This design was run with a modified .lib file in place of the original IHP SG13G2 PDK's. Gate delays, capacitances and power were changed (see the excerpt below), so these are not the results of the original IHP SG13G2. The PDK's .lef, .gds and wire RC files are unchanged.

## src/rtl/byte_serializer.sv

```systemverilog
// byte_serializer: accepts one byte per valid/ready handshake and shifts it
// out one bit per clock on out_data, MSB or LSB first (MSB_FIRST).
//
// Optional build macro SERIALIZER_PARITY_EN: when defined, every frame gets
// a ninth cycle carrying the even-parity bit (XOR of the captured byte).
//
// Handshake: a byte transfers on a rising Clk edge where in_valid=1 and
// in_ready=1. in_ready is 1 in IDLE and in the final frame cycle, so a
// byte offered during the final cycle starts the next frame with no gap.
// in_byte is sampled only on that edge; later changes do not affect the frame.
//
// All outputs are registered and reflect the cycle being entered. dbg_state
// mirrors the FSM state (IDLE=0, SHIFT=1, PARITY=2).
module byte_serializer #(
  parameter bit MSB_FIRST = 1'b1
) (
  input  logic       Clk,
  input  logic       reset,
  input  logic [7:0] in_byte,
  input  logic       in_valid,
  output logic       in_ready,
  output logic       out_data,
  output logic       out_valid,
  output logic       frame_done,
  output logic       busy,
  output logic [1:0] dbg_state
);

`ifdef SERIALIZER_PARITY_EN
  typedef enum logic [1:0] {
    IDLE   = 2'd0,
    SHIFT  = 2'd1,
    PARITY = 2'd2
  } state_t;
`else
  typedef enum logic [1:0] {
    IDLE  = 2'd0,
    SHIFT = 2'd1
  } state_t;
`endif

  state_t     state;
  logic [2:0] cnt;       // position of the bit currently on out_data
  logic [7:0] hold;      // byte captured at the accepting edge
  logic       accept;

  assign accept    = in_valid & in_ready;
  assign dbg_state = state;

  // Bit at frame position idx, honouring the configured bit order.
  function automatic logic pick_bit(input logic [7:0] b, input logic [2:0] idx);
    return MSB_FIRST ? b[3'd7 - idx] : b[idx];
  endfunction

  // Frame FSM with registered outputs; an accept always starts a fresh frame.
  always_ff @(posedge Clk or negedge reset) begin
    if (!reset) begin
      state      <= IDLE;
      cnt        <= 3'd0;
      hold       <= 8'h00;
      in_ready   <= 1'b1;
      out_data   <= 1'b0;
      out_valid  <= 1'b0;
      frame_done <= 1'b0;
      busy       <= 1'b0;
    end else if (accept) begin
      state      <= SHIFT;
      cnt        <= 3'd0;
      hold       <= in_byte;
      out_data   <= pick_bit(in_byte, 3'd0);
      out_valid  <= 1'b1;
      busy       <= 1'b1;
      in_ready   <= 1'b0;
      frame_done <= 1'b0;
    end else begin
      case (state)
        IDLE: begin
          out_data   <= 1'b0;
          out_valid  <= 1'b0;
          busy       <= 1'b0;
          frame_done <= 1'b0;
          in_ready   <= 1'b1;
        end
        SHIFT: begin
          cnt <= cnt + 3'd1;  // wraps 7 -> 0 at the end of the data bits
          if (cnt == 3'd7) begin
`ifdef SERIALIZER_PARITY_EN
            state      <= PARITY;
            out_data   <= ^hold;
            out_valid  <= 1'b1;
            busy       <= 1'b1;
            frame_done <= 1'b1;
            in_ready   <= 1'b1;
`else
            // last bit shown with no follow-on byte: drop back to idle
            state      <= IDLE;
            out_data   <= 1'b0;
            out_valid  <= 1'b0;
            busy       <= 1'b0;
            frame_done <= 1'b0;
            in_ready   <= 1'b1;
`endif
          end else begin
            out_data <= pick_bit(hold, cnt + 3'd1);
`ifndef SERIALIZER_PARITY_EN
            // entering the 8th bit: it is the final frame cycle
            frame_done <= (cnt == 3'd6);
            in_ready   <= (cnt == 3'd6);
`endif
          end
        end
`ifdef SERIALIZER_PARITY_EN
        PARITY: begin
          state      <= IDLE;
          out_data   <= 1'b0;
          out_valid  <= 1'b0;
          busy       <= 1'b0;
          frame_done <= 1'b0;
          in_ready   <= 1'b1;
        end
`endif
        default: begin
          state      <= IDLE;
          cnt        <= 3'd0;
          out_data   <= 1'b0;
          out_valid  <= 1'b0;
          busy       <= 1'b0;
          frame_done <= 1'b0;
          in_ready   <= 1'b1;
        end
      endcase
    end
  end

endmodule

```

## config.mk

```make
export PLATFORM = ihp-sg13g2
export DESIGN_NAME = byte_serializer
export DESIGN_NICKNAME = d
export VERILOG_FILES = /design/src/rtl/byte_serializer.sv
export SDC_FILE = /design/constraint.sdc
export NUM_CORES = 1
export LEC_CHECK = 0
export BUFFER_PORTS_ARGS = -buffer_cell sg13g2_buf_2
export CAP_MARGIN = 25
export CELL_PAD_IN_SITES_DETAIL_PLACEMENT = 1
export CELL_PAD_IN_SITES_GLOBAL_PLACEMENT = 1
export CORE_AREA = 25 25 88 91
export CTS_CLUSTER_DIAMETER = 40
export DETAILED_ROUTE_END_ITERATION = 8
export DIE_AREA = 0 0 113 116
export LIB_FILES = /design/modified/sg13g2_stdcell_typ_1p20V_25C.lib
export PLACE_DENSITY = 0.77
export RECOVER_POWER = 100
export SYNTH_ARGS = -nofsm -noshare
export SYNTH_HDL_FRONTEND = slang
export SYNTH_SLANG_ARGS = --single-unit
export TNS_END_PERCENT = 1
```

## constraint.sdc

```tcl
create_clock -name Clk -period 0.8 [get_ports Clk]
set_input_delay 0.08 -clock Clk [delete_from_list [all_inputs] [get_ports Clk]]
set_output_delay 0.08 -clock Clk [all_outputs]
set_load 0.05 [all_outputs]
```

## ihp-sg13g2_excerpts/config.mk

```make
# Excerpt of ihp-sg13g2/config.mk
# A value set with ?= is a default, which the design's own settings replace.
export DONT_USE_CELLS += \
sg13g2_lgcp_1 \
sg13g2_sighold \
sg13g2_slgcp_1 \
sg13g2_dfrbp_2
export IO_PLACER_V ?= Metal2
export IO_PLACER_H ?= Metal3
export MIN_ROUTING_LAYER    ?= Metal2
export MAX_ROUTING_LAYER    ?= Metal5
```

## ihp-sg13g2_excerpts/tech.lef

```lef
# Excerpt of ihp-sg13g2/lef/sg13g2_tech.lef
LAYER Metal2
  TYPE ROUTING ;
  DIRECTION VERTICAL ;
  PITCH 0.48 ;
  WIDTH 0.20 ;
END Metal2
LAYER Metal3
  TYPE ROUTING ;
  DIRECTION HORIZONTAL ;
  PITCH 0.42 ;
  WIDTH 0.20 ;
END Metal3
LAYER Metal4
  TYPE ROUTING ;
  DIRECTION VERTICAL ;
  PITCH 0.48 ;
  WIDTH 0.20 ;
END Metal4
LAYER Metal5
  TYPE ROUTING ;
  DIRECTION HORIZONTAL ;
  PITCH 0.42 ;
  WIDTH 0.20 ;
END Metal5
# Excerpt of ihp-sg13g2/lef/sg13g2_stdcell.lef
SITE CoreSite
  CLASS CORE ;
  SIZE 0.48 BY 3.78 ;
END CoreSite
```

## ihp-sg13g2_excerpts/setRC.tcl

```tcl
# Excerpt of ihp-sg13g2/setRC.tcl
# Resistance in kohm and capacitance in pF, per um of wire. Final timing uses extracted values instead.
set_layer_rc -layer Metal2 -resistance 2.53519E-03 -capacitance 1.69121E-04
set_layer_rc -layer Metal3 -resistance 1.54329E-03 -capacitance 1.82832E-04
set_layer_rc -layer Metal4 -resistance 6.31424E-04 -capacitance 1.66454E-04
set_layer_rc -layer Metal5 -resistance 6.84051E-04 -capacitance 8.57431E-05
set_wire_rc -signal -resistance 2.07259E-03 -capacitance 1.73072E-04
set_wire_rc -clock -resistance 2.48603E-03 -capacitance 1.44812E-04
```

## ihp-sg13g2_excerpts/modified/cells.lib

```liberty
/* Modified .lib (not the original IHP SG13G2 values) */
/* Excerpt of the modified library that the flow read. Cells: for some kinds of gate, the type with
   the most total area after synthesis (run 1). Some cells of the worst setup path after layout (run
   1) are included. Some of that path's arcs have their delay table, with only the index points near
   the path's slews and loads. Where several tables fit an arc's edges, the slowest sets its delay;
   tables that set no delay on this path are left out. The other tables are samples, cut to their
   first index points. Everything else is left out. */
/* /design/modified/sg13g2_stdcell_typ_1p20V_25C.lib (modified) */
library (sg13g2_stdcell_typ_1p20V_25C) {
  delay_model : table_lookup;
  capacitive_load_unit (1,pf);
  leakage_power_unit : "1pW";
  time_unit : "1ns";
  voltage_unit : "1V";
  nom_voltage : 1.2;
  power_lut_template (POWER_7x7ds1) {
    variable_1 : input_transition_time;
    variable_2 : total_output_net_capacitance;
  }
  lu_table_template (TIMING_DELAY_7x7ds1) {
    variable_1 : input_net_transition;
    variable_2 : total_output_net_capacitance;
  }
  power_lut_template (passive_POWER_7x1ds1) {
    variable_1 : input_transition_time;
  }
  cell (sg13g2_a21o_1) {
    area : 12.7008;
    cell_leakage_power : 208.951;
    pin (X) {
      direction : "output";
      function : "((A1*A2)+B1)";
      timing () {
        related_pin : "A2";
        timing_sense : positive_unate;
        timing_type : combinational;
        when : "!B1";
        cell_fall (TIMING_DELAY_7x7ds1) {
          index_1 ("0.0186, 0.0966");
          index_2 ("0.001, 0.0234, 0.039");
          values ( \
            "0.106586, 0.174935, 0.213286", \
            "0.139712, 0.208759, 0.247044" \
          );
        }
      }
    }
    pin (A1) {
      direction : "input";
      capacitance : 0.00252735;
    }
    pin (A2) {
      direction : "input";
      capacitance : 0.00261083;
    }
    pin (B1) {
      direction : "input";
      capacitance : 0.00244742;
    }
  }
  cell (sg13g2_and2_1) {
    area : 9.072;
    cell_leakage_power : 169.26;
    pin (X) {
      direction : "output";
      function : "(A*B)";
      timing () {
        related_pin : "A";
        timing_sense : positive_unate;
        timing_type : combinational;
        cell_rise (TIMING_DELAY_7x7ds1) {
          index_1 ("0.0186, 0.0966, 0.174");
          index_2 ("0.001, 0.0234");
          values ( \
            "0.0424304, 0.0864525", \
            "0.0630318, 0.107677", \
            "0.076551, 0.121725" \
          );
        }
      }
    }
    pin (A) {
      direction : "input";
      capacitance : 0.00221203;
    }
    pin (B) {
      direction : "input";
      capacitance : 0.00220642;
    }
  }
  cell (sg13g2_buf_1) {
    area : 7.2576;
    pin (X) {
      direction : "output";
      function : "A";
      timing () {
        related_pin : "A";
        timing_sense : positive_unate;
        timing_type : combinational;
        cell_rise (TIMING_DELAY_7x7ds1) {
          index_1 ("0.0186, 0.0966");
          index_2 ("0.001, 0.0234");
          values ( \
            "0.0342936, 0.0795673", \
            "0.0572523, 0.102967" \
          );
        }
      }
    }
    pin (A) {
      direction : "input";
      capacitance : 0.00228602;
    }
  }
  cell (sg13g2_buf_16) {
    area : 45.36;
    cell_leakage_power : 2022.67;
    pin (X) {
      direction : "output";
      function : "A";
      internal_power () {
        related_pin : "A";
        rise_power (POWER_7x7ds1) {
          index_1 ("0.0186, 0.0966, 0.174");
          index_2 ("0.001, 0.3744");
          values ( \
            "0.0622604, 0.0692855", \
            "0.0612813, 0.0661574", \
            "0.0622786, 0.0650888" \
          );
        }
      }
    }
    pin (A) {
      direction : "input";
      capacitance : 0.0172204;
    }
  }
  cell (sg13g2_buf_8) {
    area : 23.5872;
    pin (X) {
      direction : "output";
      function : "A";
      timing () {
        related_pin : "A";
        timing_sense : positive_unate;
        timing_type : combinational;
        cell_rise (TIMING_DELAY_7x7ds1) {
          index_1 ("0.0186, 0.0966");
          index_2 ("0.001, 0.1872, 0.312");
          values ( \
            "0.0385506, 0.0888106, 0.119079", \
            "0.0646382, 0.11571, 0.145875" \
          );
        }
      }
    }
    pin (A) {
      direction : "input";
      capacitance : 0.00865144;
    }
  }
  cell (sg13g2_dfrbpq_1) {
    area : 48.9888;
    cell_leakage_power : 811.72;
    pin (Q) {
      direction : "output";
      function : "IQ";
    }
    pin (CLK) {
      direction : "input";
      capacitance : 0.00285277;
      internal_power () {
        rise_power (passive_POWER_7x1ds1) {
          index_1 ("0.0186, 0.0966");
          values ( \
            "0.0100526, 0.00970106" \
          );
        }
      }
    }
    pin (D) {
      direction : "input";
      capacitance : 0.00146221;
    }
    pin (RESET_B) {
      direction : "input";
      capacitance : 0.00523926;
    }
    ff (IQ,IQN) {
      clear : "RESET_B'";
      clocked_on : "CLK";
      next_state : "D";
    }
  }
  cell (sg13g2_dfrbpq_2) {
    area : 50.8032;
    pin (Q) {
      direction : "output";
      function : "IQ";
      timing () {
        related_pin : "CLK";
        timing_sense : non_unate;
        timing_type : rising_edge;
        cell_rise (TIMING_DELAY_7x7ds1) {
          index_1 ("0.0186, 0.0966");
          index_2 ("0.001, 0.0468, 0.078");
          values ( \
            "0.170829, 0.24403, 0.28846", \
            "0.209129, 0.282321, 0.326717" \
          );
        }
      }
    }
    pin (CLK) {
      direction : "input";
      capacitance : 0.00286243;
    }
    pin (D) {
      direction : "input";
      capacitance : 0.00146598;
    }
    pin (RESET_B) {
      direction : "input";
      capacitance : 0.00528464;
    }
    ff (IQ,IQN) {
      clear : "RESET_B'";
      clocked_on : "CLK";
      next_state : "D";
    }
  }
  cell (sg13g2_inv_1) {
    area : 5.4432;
    cell_leakage_power : 110.886;
    pin (Y) {
      direction : "output";
      function : "!(A)";
      timing () {
        related_pin : "A";
        timing_sense : negative_unate;
        timing_type : combinational;
        cell_rise (TIMING_DELAY_7x7ds1) {
          index_1 ("0.0186, 0.0966");
          index_2 ("0.001, 0.0234");
          values ( \
            "0.0193308, 0.0798031", \
            "0.0374434, 0.119736" \
          );
        }
      }
    }
    pin (A) {
      direction : "input";
      capacitance : 0.00372769;
    }
  }
  cell (sg13g2_mux2_1) {
    area : 18.144;
    cell_leakage_power : 532.092;
    pin (X) {
      direction : "output";
      function : "(!S*A0)+(S*A1)";
      timing () {
        related_pin : "S";
        timing_sense : negative_unate;
        timing_type : combinational;
        when : "(A0 * !A1)";
        cell_fall (TIMING_DELAY_7x7ds1) {
          index_1 ("0.0186, 0.0966");
          index_2 ("0.001, 0.0234");
          values ( \
            "0.079006, 0.11667", \
            "0.0980354, 0.135658" \
          );
        }
      }
      internal_power () {
        related_pin : "S";
        rise_power (POWER_7x7ds1) {
          index_1 ("0.0186, 0.0966");
          index_2 ("0.001, 0.0234");
          values ( \
            "0.00526453, 0.00548527", \
            "0.00521155, 0.0054211" \
          );
        }
      }
    }
    pin (A0) {
      direction : "input";
      capacitance : 0.00336447;
    }
    pin (A1) {
      direction : "input";
      capacitance : 0.00349038;
    }
    pin (S) {
      direction : "input";
      capacitance : 0.00611088;
    }
  }
  cell (sg13g2_nand2b_2) {
    area : 14.5152;
    cell_leakage_power : 307.736;
    pin (Y) {
      direction : "output";
      function : "!(!A_N*B)";
      timing () {
        related_pin : "A_N";
        timing_sense : positive_unate;
        timing_type : combinational;
        cell_rise (TIMING_DELAY_7x7ds1) {
          index_1 ("0.0186, 0.0966, 0.174");
          index_2 ("0.001, 0.0468, 0.078");
          values ( \
            "0.0448143, 0.0899118, 0.118648", \
            "0.0708272, 0.11634, 0.14509", \
            "0.0884017, 0.134661, 0.163301" \
          );
        }
      }
    }
    pin (A_N) {
      direction : "input";
      capacitance : 0.00257363;
    }
    pin (B) {
      direction : "input";
      capacitance : 0.00657032;
    }
  }
  cell (sg13g2_nor2_1) {
    area : 7.2576;
    cell_leakage_power : 111.947;
    pin (Y) {
      direction : "output";
      function : "!(A+B)";
    }
    pin (A) {
      direction : "input";
      capacitance : 0.00297987;
    }
    pin (B) {
      direction : "input";
      capacitance : 0.00286068;
    }
  }
  cell (sg13g2_nor2b_1) {
    area : 9.072;
    pin (Y) {
      direction : "output";
      function : "!(A+!B_N)";
      timing () {
        related_pin : "A";
        timing_sense : negative_unate;
        timing_type : combinational;
        cell_rise (TIMING_DELAY_7x7ds1) {
          index_1 ("0.0186, 0.0966");
          index_2 ("0.001, 0.0234, 0.039");
          values ( \
            "0.0370881, 0.176492, 0.271169", \
            "0.0611668, 0.213528, 0.308325" \
          );
        }
      }
    }
    pin (A) {
      direction : "input";
      capacitance : 0.00286501;
    }
    pin (B_N) {
      direction : "input";
      capacitance : 0.00222061;
    }
  }
  cell (sg13g2_o21ai_1) {
    area : 9.072;
    cell_leakage_power : 164.632;
    pin (Y) {
      direction : "output";
      function : "!((A1+A2)*B1)";
      timing () {
        related_pin : "A2";
        timing_sense : negative_unate;
        timing_type : combinational;
        cell_fall (TIMING_DELAY_7x7ds1) {
          index_1 ("0.0186, 0.0966");
          index_2 ("0.001, 0.0234");
          values ( \
            "0.0369631, 0.125653", \
            "0.0588117, 0.158617" \
          );
        }
      }
    }
    pin (A1) {
      direction : "input";
      capacitance : 0.00364127;
    }
    pin (A2) {
      direction : "input";
      capacitance : 0.00360785;
    }
    pin (B1) {
      direction : "input";
      capacitance : 0.0034664;
    }
  }
  cell (sg13g2_tielo) {
    area : 7.2576;
    cell_leakage_power : 101.234;
    pin (L_LO) {
      direction : "output";
      function : "0";
    }
  }
  cell (sg13g2_xor2_1) {
    area : 14.5152;
    cell_leakage_power : 382.571;
    pin (X) {
      direction : "output";
      function : "(A^B)";
      timing () {
        related_pin : "A";
        timing_sense : non_unate;
        timing_type : combinational;
        cell_rise (TIMING_DELAY_7x7ds1) {
          index_1 ("0.0186, 0.0966");
          index_2 ("0.001, 0.0234, 0.039");
          values ( \
            "0.0375848, 0.122027, 0.179861", \
            "0.0558973, 0.143211, 0.201233" \
          );
        }
      }
    }
    pin (A) {
      direction : "input";
      capacitance : 0.00614744;
    }
    pin (B) {
      direction : "input";
      capacitance : 0.0054951;
    }
  }
}
```

(results with the modified .lib)
Cells and area after synthesis (run 1), for the excerpt's cell types
cells by type
  library cell     number  total area (sq um)
  dfrbpq_1         15      734.8
  mux2_1           9       163.3
  buf_16           1       45.4
  nor2_1           5       36.3
  nand2b_2         2       29.0
  xor2_1           2       29.0
  nor2b_1          3       27.2
  o21ai_1          3       27.2
  a21o_1           2       25.4
  buf_8            1       23.6
  inv_1            3       16.3
  buf_1            2       14.5
  and2_1           1       9.1
  tielo            1       7.3
  other types (7)  11      107.0
  all cells        61      1295.5

Slew, load and delay along the final worst setup path (run 1)
Extracted parasitics: loads include the wires, and delays are computed at the effective capacitance, not at the whole load.

start of the path
  kind = register -> register
  clock arrival at the launching flip-flop = 0.1248 ns

arc by arc
  library cell  pins    edges       wire delay to the input (ns)  slew at the input (ns)  fanout  load capacitance (pF)  cell delay (ns)
  dfrbpq_2      CLK->Q  rise->rise  0.0000                        0.0375                  2       0.0142                 0.2012
  buf_8         A->X    rise->rise  0.0001                        0.0430                  8       0.0402                 0.0571
  buf_1         A->X    rise->rise  0.0003                        0.0229                  1       0.0084                 0.0504
  mux2_1        S->X    rise->fall  0.0001                        0.0295                  1       0.0068                 0.0914
  nor2b_1       A->Y    fall->rise  0.0001                        0.0255                  1       0.0047                 0.0625
  o21ai_1       A2->Y   rise->fall  0.0000                        0.0596                  1       0.0040                 0.0613
  a21o_1        A2->X   fall->fall  0.0000                        0.0450                  1       0.0024                 0.1221

end of the path
  data arrival time = 0.7716 ns
  data required time = 0.8063 ns
  slack = 0.0347 ns

(results with the modified .lib)
==> flow_summary.json, run 1 <==
{
  "min-delay-path-class": "in2reg",
  "cts_sinks": 15,
  "initial_utilization": 0.323,
  "yosysUniqueCellTypes": 21,
  "postRouteAntennaNets": 0,
  "rsz0062_at_grt": "yes",
  "cp-start-kind": "flip-flop",
  "io_buffer_count": 16,
  "max_freq_mhz": 1310,
  "setup.worst_path.end_class": "flip-flop",
  "metal3RoutedLength_um": 1190,
  "outcome": "finished clean",
  "numPlacedInstances": 80,
  "post_synth_mux_area_share": 0.126,
  "postSynthAreaPerCell_um2": 21.2,
  "cts_tree": "built",
  "drive_gt1_frac": 0.228,
  "routed_len_inst_um": 25.8,
  "ys_ff_latch": 15,
  "period_minus_slack_ns": 0.765,
  "num_io_pins": 18,
  "vias": 522,
  "area_fraction_in_compound_gates_after_synthesis": 0.0588,
  "main_combinational_cell_family_by_area_after_synthesis": "multiplexers",
  "fillCellCount": 284,
  "cts_hold_buffers": 0,
  "flip_flop_and_latch_area_um2": 740,
  "multi_input_comb_area_um2": 445,
  "wl_metal2_um": 1150,
  "worstPathBufferInverterCount": 2,
  "p_per_area_mw_per_mm2": 1840,
  "area_delta_synth_final_pct": 16.8,
  "worst_path_dominant_cell_family": "flip-flops",
  "worst-slew-pin-transition_ns": 0.157,
  "timing.critical_path.fanout_max": 8,
  "fin_crit_sh": 0.957,
  "final_cell_count_without_fillers": 92,
  "timing.final.max_slew_violations": 0,
  "fp.dieH_um": 116,
  "netlist_instances": 61,
  "fin_util": 0.377,
  "detail_route.first_pass.iterations": 4,
  "initial_antenna_violation_count": 0,
  "worstPathRequired_ns": 0.81,
  "clk_root_buffer_cell": "buf_2",
  "setup_viol_count_final": 0,
  "mappedNetlistNets": 72,
  "grt_pass1_wl_um": 3650,
  "worst-r2r-setup-slack_ns": 0.03,
  "synth.yosys.warnings": 1,
  "path_class": "reg2reg",
  "clock_latency_ns": 0.12,
  "routabilityCongestion": 0.505,
  "route.final.wire_length_um": 2380,
  "p_leak_nw": 268,
  "syn_area_mm2": 0.00130,
  "grt_usage": 0.0277,
  "drt_drc_violations_left": 0,
  "clock_tree.htree_level_count": 2,
  "detailed_place_hpwl_um": 1910,
  "clk_pin_slew_ns": 0.04,
  "post_synth_xor_area_fraction": 0.0336,
  "metal4WireLength_um": 39,
  "yosysSeqAreaShare": 0.567,
  "die-area_mm2": 0.0131,
  "row_count": 17,
  "antennaDiodeCount": 0,
  "max-vdd-ir-drop_mv": 9.17,
  "first_global_vias": 577,
  "nets": 102,
  "worstPathArrival_ns": 0.77,
  "largest_net_degree_at_the_start_of_global_routing": 9,
  "core_area_mm2": 0.00401,
  "cap_violations": 0,
  "cp_cell_sequence": "buf_8, buf_1, mux2_1, nor2b_1, o21ai_1, a21o_1",
  "timing.clock.skew_ns": 0.00615,
  "drt-initial-drc-count": 30,
  "finalHoldViolCount": 0,
  "worst_slew_margin_rel": 0.937,
  "fanout_violations": 0,
  "tap_cells": 0,
  "numCtsBuffers": 5,
  "cpMaxStageDelayCell": "dfrbpq_2",
  "post_drt_via_cell_ratio": 5.67,
  "post_synth_and_or_nand_nor_area_fraction": 0.125,
  "clockBufferDepth": 2,
  "die_x_um": 113,
  "grt_total_ovfl": 0,
  "worst_path_largest_cell_delay_ns": 0.20
}
metrics by stage:
| stage | area, µm² | worst slack (ns) | TNS, ns | power, W | hold slack, ns |
|---|---|---|---|---|---|
| 5_1_grt | 1510 | -0.0218 | -0.0218 | 0.00297 | 0.0692 |
| 2_1_floorplan | 1300 | 0.0819 | 0 | 0.00226 | 0.157 |
| 3_3_place_gp | 1420 | 0.0785 | 0 | 0.00240 | 0.212 |
| 3_5_place_dp | 1420 | 0.0434 | 0 | 0.00245 | 0.213 |
| 4_1_cts | 1490 | 0.0267 | 0 | 0.00279 | 0.0782 |
| 6_report | 1510 | 0.0347 | 0 | 0.00278 | 0.0808 |
logic make-up (layout without fill, tap and decap cells):
| kind of cell | after synthesis | count (layout) |
|---|---|---|
| AOI/OAI and AO/OA | 7 | 7 |
| xor gates and xnor gates | 3 | 3 |
| buffers and inverters | 8 | 39 |
| DFF | 15 | 15 |
| muxes | 9 | 9 |
| other | 1 | 1 |
| and+or+nand+nor | 18 | 18 |
final timing paths:
path,from,endpoint,depth (start not counted)
max,cnt[1],out_data,6
min,in_byte[2],hold[2],2
max reg2reg,cnt[1],out_data,6
min reg2reg,hold[3],hold[3],1
max in group asynchronous,reset,cnt[2],2
min in group asynchronous,reset,frame_done,1
repair_timing:
item,CTS,global route
setup endpoints to repair,0,1
setup buffers,0,4
endpoints found under the hold margin,0,0
resized for setup,0,2
worst register-to-register path, delay by kind of cell (launching register included):
family                 cells  stage delay (ns)
flip-flops                 1             0.20
AND/OR/NAND/NOR            1             0.06
multiplexers               1             0.09
AO/OA/AOI/OAI              2             0.18
buffers and inverters      2             0.11
area by class of cell:
type	count	area share
sequential	15	0.489
multi-input combinational	37	0.294
timing repair buffer	28	0.156
clock buffer	8	0.0456
inverter	3	0.0108
tie	1	0.00480
sequential cells by signal, summed over array words and instances (netlist names):
signal / flops
hold: 7
cnt: 3
busy: 1
dbg_state: 1
frame_done: 1
in_ready: 1
out_data: 1
cell usage in the layout (no fill, tap or decap), types with 5 or more instances in the layout:
cell / instances
buf_2: 15
mux2_1: 9
buf_1: 20
dfrbpq_1: 12
nor2_1: 5
Yosys cell counts, drive strengths merged:
library cell,number,area share
nor2,5,0.028
a21oi,1,0.0070
buf,5,0.071
nand2b,2,0.022
o21ai,3,0.021
nor4,1,0.0084
and2,1,0.0070
dfrbpq,15,0.57
xor2,2,0.022
xnor2,1,0.011
a221oi,1,0.011
inv,3,0.013
nand3,3,0.021
tielo,1,0.0056
mux2,9,0.13
nand2,3,0.017
nor2b,3,0.021
a21o,2,0.020
metal layers:
layer	GRT usage	part of all wire	vias to the layer above
Metal1	-	-	271
Metal3	0.0532	0.50	10
Metal5	0	0	-
Metal2	0.0577	0.48	241
Metal4	0	0.016	0
power by group:
part / switching (W) / internal, W
clock network: 0.000178 / 0.000150
logic: 0.000563 / 0.000358
registers: 0.000154 / 0.00138
Note: power is estimated with default switching activity, not from simulation.
==> inputs of run 2 (changes only) <==
--- a/config.mk
+++ b/config.mk
@@ -5,6 +5,7 @@
 export SDC_FILE = /design/constraint.sdc
 export NUM_CORES = 1
 export LEC_CHECK = 0
+export ABC_AREA = 1
 export BUFFER_PORTS_ARGS = -buffer_cell sg13g2_buf_2
 export CAP_MARGIN = 25
 export CELL_PAD_IN_SITES_DETAIL_PLACEMENT = 1
@@ -14,7 +15,7 @@
 export DETAILED_ROUTE_END_ITERATION = 8
 export DIE_AREA = 0 0 113 116
 export LIB_FILES = /design/modified/sg13g2_stdcell_typ_1p20V_25C.lib
-export PLACE_DENSITY = 0.77
+export PLACE_DENSITY = 0.78
 export RECOVER_POWER = 100
 export SYNTH_ARGS = -nofsm -noshare
 export SYNTH_HDL_FRONTEND = slang
(results with the modified .lib)
==> run 2 against run 1 <==
  * Fmax up 6.4%
  * Global-route usage about the same
  * Sequential cell count unchanged
  * Register-to-register slack better by 0.05 ns
  * Via count down 2.1%
  * Synthesized cell count up 15%
  * Critical path type unchanged
  * Setup slack better by 0.046 ns
  * Highest routed layer unchanged
  * Cell area down 3.2%
  * Combinational power down 5.0%
  * Critical endpoint unchanged
==> flow_summary.json, run 2 <==
{
  "synth.yosys.warnings": 1,
  "p_leak_nw": 270,
  "yosysUniqueCellTypes": 17,
  "numCtsBuffers": 5,
  "grt_pass1_wl_um": 3740,
  "cts_post_setup_buffers_inserted": 0,
  "rr_endpoint": "out_data",
  "worst-slew-pin-transition_ns": 0.166,
  "mostFrequentLayoutCell": "buf_2",
  "critPathLaunch": "cnt[1]",
  "fin_crit_sh": 0.899,
  "drt-initial-drc-count": 29,
  "largest_net_degree_at_the_start_of_global_routing": 9,
  "largest_reg_flops": 7,
  "synth_largest_area_cell": "dfrbpq_1",
  "die_x_um": 113,
  "fanout_violations": 0,
  "cap_violations": 0,
  "regMostFlops": "hold",
  "initial_utilization": 0.318,
  "drive_gt1_frac": 0.223,
  "rsz0062_at_grt": "no",
  "fillCellCount": 301,
  "metal4WireLength_um": 52,
  "yosysSeqAreaShare": 0.577,
  "path_class": "reg2reg",
  "finalWorstSetupSlack_ns": 0.0807,
  "timing.final.max_slew_violations": 0,
  "min-delay-path-class": "in2reg",
  "core_area_mm2": 0.00401,
  "registers_with_the_highest_flip_flop_counts": "hold (7), cnt (3)",
  "row_count": 17,
  "cts_sinks": 15,
  "die-area_mm2": 0.0131,
  "outcome": "finished clean",
  "cts_hold_buffers": 0,
  "fp.dieH_um": 116,
  "initial_antenna_violation_count": 0,
  "timing.critical_path.fanout_max": 3,
  "fin_util": 0.365,
  "nets": 106,
  "syn_area_mm2": 0.00127,
  "setup.worst_path.end_class": "flip-flop",
  "grt_total_ovfl": 0,
  "num_io_pins": 18,
  "cts_tree": "built",
  "layout.cells.most_common_list": "16 x buf_2, 15 x dfrbpq_1, 13 x nand2_1",
  "yosys-top-cells-area": "dfrbpq_1 58%, mux2_1 10%, nand3_1 8.5%, nand2_1 6.8%, inv_1 2.1%",
  "drt_drc_violations_left": 0,
  "clock_tree.htree_level_count": 2,
  "detail_route.first_pass.iterations": 4,
  "cp-start-kind": "flip-flop",
  "grt_usage": 0.0281,
  "ys_ff_latch": 15,
  "final.setup.tns_ns": 0,
  "crit_path_end": "out_data",
  "worstPathRequired_ns": 0.81,
  "postRouteAntennaNets": 0,
  "worst_slew_margin_rel": 0.934,
  "post-synth-top-count-cell": "dfrbpq_1",
  "dp_slack_ns": 0.0887,
  "post_cts_resized": 0,
  "p_per_area_mw_per_mm2": 1810,
  "clk_root_buffer_cell": "buf_2",
  "postSynthAreaPerCell_um2": 18.2,
  "metal3RoutedLength_um": 1020,
  "post_drt_via_cell_ratio": 5.44,
  "period_minus_slack_ns": 0.719,
  "clock_latency_ns": 0.12,
  "synth_commonest_cells": "15 x dfrbpq_1, 12 x nand2_1, 12 x nand3_1",
  "routabilityCongestion": 0.480,
  "setup_viol_count_final": 0,
  "routed_len_inst_um": 24.4,
  "synthFlopType": "dfrbpq_1",
  "detailed_place_hpwl_um": 1890,
  "worstPathArrival_ns": 0.73,
  "wl_metal2_um": 1230,
  "mappedNetlistNets": 81,
  "worst-r2r-cell-count": 7,
  "vias": 511,
  "netlist_instances": 70,
  "worst-r2r-setup-slack_ns": 0.08,
  "finalHoldViolCount": 0,
  "clockBufferDepth": 2,
  "max-vdd-ir-drop_mv": 8.49,
  "flip_flop_and_latch_area_um2": 735,
  "clk_pin_slew_ns": 0.03,
  "multi_input_comb_area_um2": 439,
  "tap_cells": 0,
  "timing.clock.skew_ns": 0.00223,
  "io_buffer_count": 16,
  "first_global_vias": 583,
  "antennaDiodeCount": 0,
  "area_delta_synth_final_pct": 15.0,
  "synth_top_cell_area_share": 0.577,
  "timing.rr.start": "cnt[1]",
  "max_freq_mhz": 1390,
  "route.final.wire_length_um": 2300
}
## run 2: report_power, final
group	switching, W	internal [W]
sequential	0.000143	0.00135
clock	0.000167	0.000126
combinational	0.000614	0.000261
## run 2: final cells by class
type | instances | area share
clock buffer | 6 | 0.0372
inverter | 8 | 0.0397
multi-input combinational | 43 | 0.300
sequential | 15 | 0.502
tie | 1 | 0.00496
timing repair buffer | 21 | 0.116
## run 2: worst min-delay path by stage
stage               start        to  cells past startpoint
3_5_place_dp   in_byte[7]  out_data                      3
3_3_place_gp   in_byte[0]   hold[0]                      2
4_1_cts        in_byte[7]  out_data                      3
2_1_floorplan  in_byte[7]  out_data                      2
6_report       in_byte[7]  out_data                      3
5_1_grt        in_byte[4]   hold[4]                      2
## run 2: per-stage QoR
| step | hold WS (ns) | total power (W) | std cells | instance area (µm²) |
|---|---|---|---|---|
| final | 0.0873 | 0.00266 | 94 | 1460 |
| after global placement | 0.212 | 0.00239 | 88 | 1430 |
| after floorplan | 0.161 | 0.00215 | 70 | 1270 |
| after detailed placement | 0.213 | 0.00243 | 88 | 1430 |
| after global routing | 0.0740 | 0.00285 | 94 | 1460 |
| after CTS | 0.0793 | 0.00273 | 94 | 1480 |
## run 2: layer usage
layer   share of wire  up-vias  track usage
Metal5              0        -            0
Metal4          0.023        0            0
Metal3           0.44        6       0.0465
Metal2           0.53      222       0.0679
Metal1              -      283            -
## run 2: critical path: stages, from the launching register on
cell and delay, ns:
dfrbpq_1 0.28, buf_1 0.10, nand3_1 0.06, nand3_1 0.04, inv_1 0.03, nand2_1 0.02, nand3_1 0.05, nand2_1 0.02
## run 2: logic make-up (layout without fill, tap and decap cells)
| kind of cell | Yosys count | after routing | share of synthesized area |
|---|---|---|---|
| other | 1 | 1 | 0.00570 |
| AO/OA/AOI/OAI | 4 | 4 | 0.0328 |
| AND/OR/NAND/NOR | 32 | 32 | 0.215 |
| buffers and inverters | 11 | 35 | 0.0698 |
| flip-flops | 15 | 15 | 0.577 |
| multiplexers | 7 | 7 | 0.0997 |
==> inputs of run 3 (changes only) <==
--- a/config.mk
+++ b/config.mk
@@ -14,6 +14,7 @@
 export CTS_CLUSTER_DIAMETER = 40
 export DETAILED_ROUTE_END_ITERATION = 8
 export DIE_AREA = 0 0 113 116
+export GPL_TIMING_DRIVEN = 0
 export LIB_FILES = /design/modified/sg13g2_stdcell_typ_1p20V_25C.lib
 export PLACE_DENSITY = 0.78
 export RECOVER_POWER = 100
(results with the modified .lib)
==> run 3 against run 2 <==
  * Die area did not move
  * Count of clock-buffer cells in the layout did not move
  * Routed wire length fell by 3.4%
  * Global-route usage fell by 0.094 points
  * First-iteration DRC count fell by 45%
  * Sequential share of layout area fell by 0.55 points
  * Worst hold slack got worse by 0.0015 ns
  * Via count fell by 1.4%
  * Critical path depth fell by 2
==> flow_summary.json, run 3 (synthesized netlist as in run 2, its figures left out) <==
{
  "routabilityCongestion": 0.483,
  "layout.cells.most_common_list": "16 x buf_2, 14 x dfrbpq_1, 12 x nand2_1, 12 x nand3_1, 11 x buf_1",
  "grt_pass1_wl_um": 3690,
  "fanout_violations": 0,
  "routed_len_inst_um": 23.3,
  "core_area_mm2": 0.00401,
  "detail_route.first_pass.iterations": 4,
  "cpMaxStageDelayCell": "dfrbpq_1",
  "clk_pin_slew_ns": 0.03,
  "worstPathBufferInverterCount": 3,
  "area_delta_synth_final_pct": 16.5,
  "registers_with_the_highest_flip_flop_counts": "hold (7), cnt (3)",
  "worst-r2r-cell-count": 5,
  "largest_net_degree_at_the_start_of_global_routing": 9,
  "setup.worst_path.end_class": "flip-flop",
  "drive_gt1_frac": 0.253,
  "worst_path_dominant_cell_family": "buffers and inverters",
  "timing.rr.start": "in_ready",
  "cap_violations": 0,
  "rsz0062_at_grt": "no",
  "worst_path_largest_cell_delay_ns": 0.18,
  "vias": 504,
  "p_per_area_mw_per_mm2": 1790,
  "postRouteAntennaNets": 0,
  "row_count": 17,
  "timing.clock.skew_ns": 0.00508,
  "numPlacedInstances": 89,
  "num_io_pins": 18,
  "nets": 107,
  "worst_slew_margin_rel": 0.936,
  "grt_total_ovfl": 0,
  "cts_hold_buffers": 0,
  "route.final.wire_length_um": 2220,
  "io_buffer_count": 16,
  "metal3RoutedLength_um": 987,
  "period_minus_slack_ns": 0.711,
  "min-delay-path-class": "in2reg",
  "drt_drc_violations_left": 0,
  "final_cell_count_without_fillers": 95,
  "cts_sinks": 15,
  "fp.dieH_um": 116,
  "max_freq_mhz": 1410,
  "cp-start-kind": "flip-flop",
  "worst-r2r-setup-slack_ns": 0.09,
  "first_global_vias": 562,
  "worstPathArrival_ns": 0.72,
  "mostFrequentLayoutCell": "buf_2",
  "clock_latency_ns": 0.12,
  "critPathLaunch": "in_ready",
  "grt_usage": 0.0272,
  "largest_reg_flops": 7,
  "drt-initial-drc-count": 16,
  "p_leak_nw": 267,
  "wl_metal2_um": 1230,
  "clockBufferDepth": 2,
  "outcome": "finished clean",
  "setup_viol_count_final": 0,
  "regMostFlops": "hold",
  "die-area_mm2": 0.0131,
  "clock_tree.htree_level_count": 2,
  "max-vdd-ir-drop_mv": 10.2,
  "metal4WireLength_um": 3,
  "numCtsBuffers": 5,
  "worstPathRequired_ns": 0.80,
  "critical_path_depth": 5,
  "clk_root_buffer_cell": "buf_2",
  "cp_cell_sequence": "inv_1, nand2_2, buf_4, buf_1, mux2_1",
  "rr_endpoint": "hold[1]",
  "post_drt_via_cell_ratio": 5.31,
  "path_class": "reg2reg",
  "worst-slew-pin-transition_ns": 0.161,
  "tap_cells": 0,
  "final.setup.tns_ns": 0,
  "initial_antenna_violation_count": 0,
  "timing.critical_path.fanout_max": 8,
  "finalHoldViolCount": 0,
  "crit_path_end": "hold[1]",
  "antennaDiodeCount": 0,
  "fillCellCount": 300,
  "detailed_place_hpwl_um": 1830,
  "cts_tree": "built",
  "fin_crit_sh": 0.888,
  "initial_utilization": 0.318,
  "die_x_um": 113,
  "timing.final.max_slew_violations": 0
}
==> run 3: worst min-delay path by stage <==
stage	startpoint	to	cells after the start
2_1_floorplan	in_byte[7]	out_data	2
3_3_place_gp	in_byte[7]	out_data	3
3_5_place_dp	in_byte[7]	out_data	3
4_1_cts	in_byte[7]	out_data	3
5_1_grt	in_byte[3]	hold[3]	2
6_report	in_byte[7]	out_data	3
==> run 3: report_power, final <==
group	internal, W	total [W]	switching [W]
registers	0.00135	0.00151	0.000164
clock network	0.000126	0.000291	0.000165
logic	0.000264	0.000849	0.000585
total	0.00174	0.00265	0.000914
==> run 3: through the flow <==
step	hold WS [ns]	total power (W)	util	instance area, µm²	setup slack, ns
global route	0.0718	0.00283	0.370	1480	0.0331
floorplan	0.161	0.00215	-	1270	0.120
finish	0.0857	0.00265	0.370	1480	0.0893
global placement	0.211	0.00237	0.354	1420	0.0519
CTS	0.0797	0.00271	0.373	1500	0.0413
detailed placement	0.212	0.00242	0.359	1440	0.0403
==> run 3: what timing repair did <==
action / in CTS / in global routing
setup buffers: 0 / 0
resized for setup: 0 / 1
setup endpoints to repair: 0 / 2
==> run 3: metal layers <==
metal / share of wire / global-route usage
Metal2: 0.55 / 0.0650
Metal3: 0.44 / 0.0454
Metal4: 0.0014 / 0
Metal5: 0 / 0
==> run 3: layout make-up <==
cell class,count,area (µm²),share of cell area
inverters,8,58.1,0.0391
plain buffers,3,29.0,0.0196
flip-flops and latches,15,737,0.496
tie cells,1,7.26,0.00489
multi-input cells,43,443,0.298
clock buffers,6,54.4,0.0367
repair buffers,19,156,0.105
==> run 3: worst reg2reg max path: cells and delay by family, from the launching register on <==
kind	cells	stage delay [ns]
simple gates	1	0.04
buf+inv	3	0.26
mux	1	0.11
flops	1	0.18
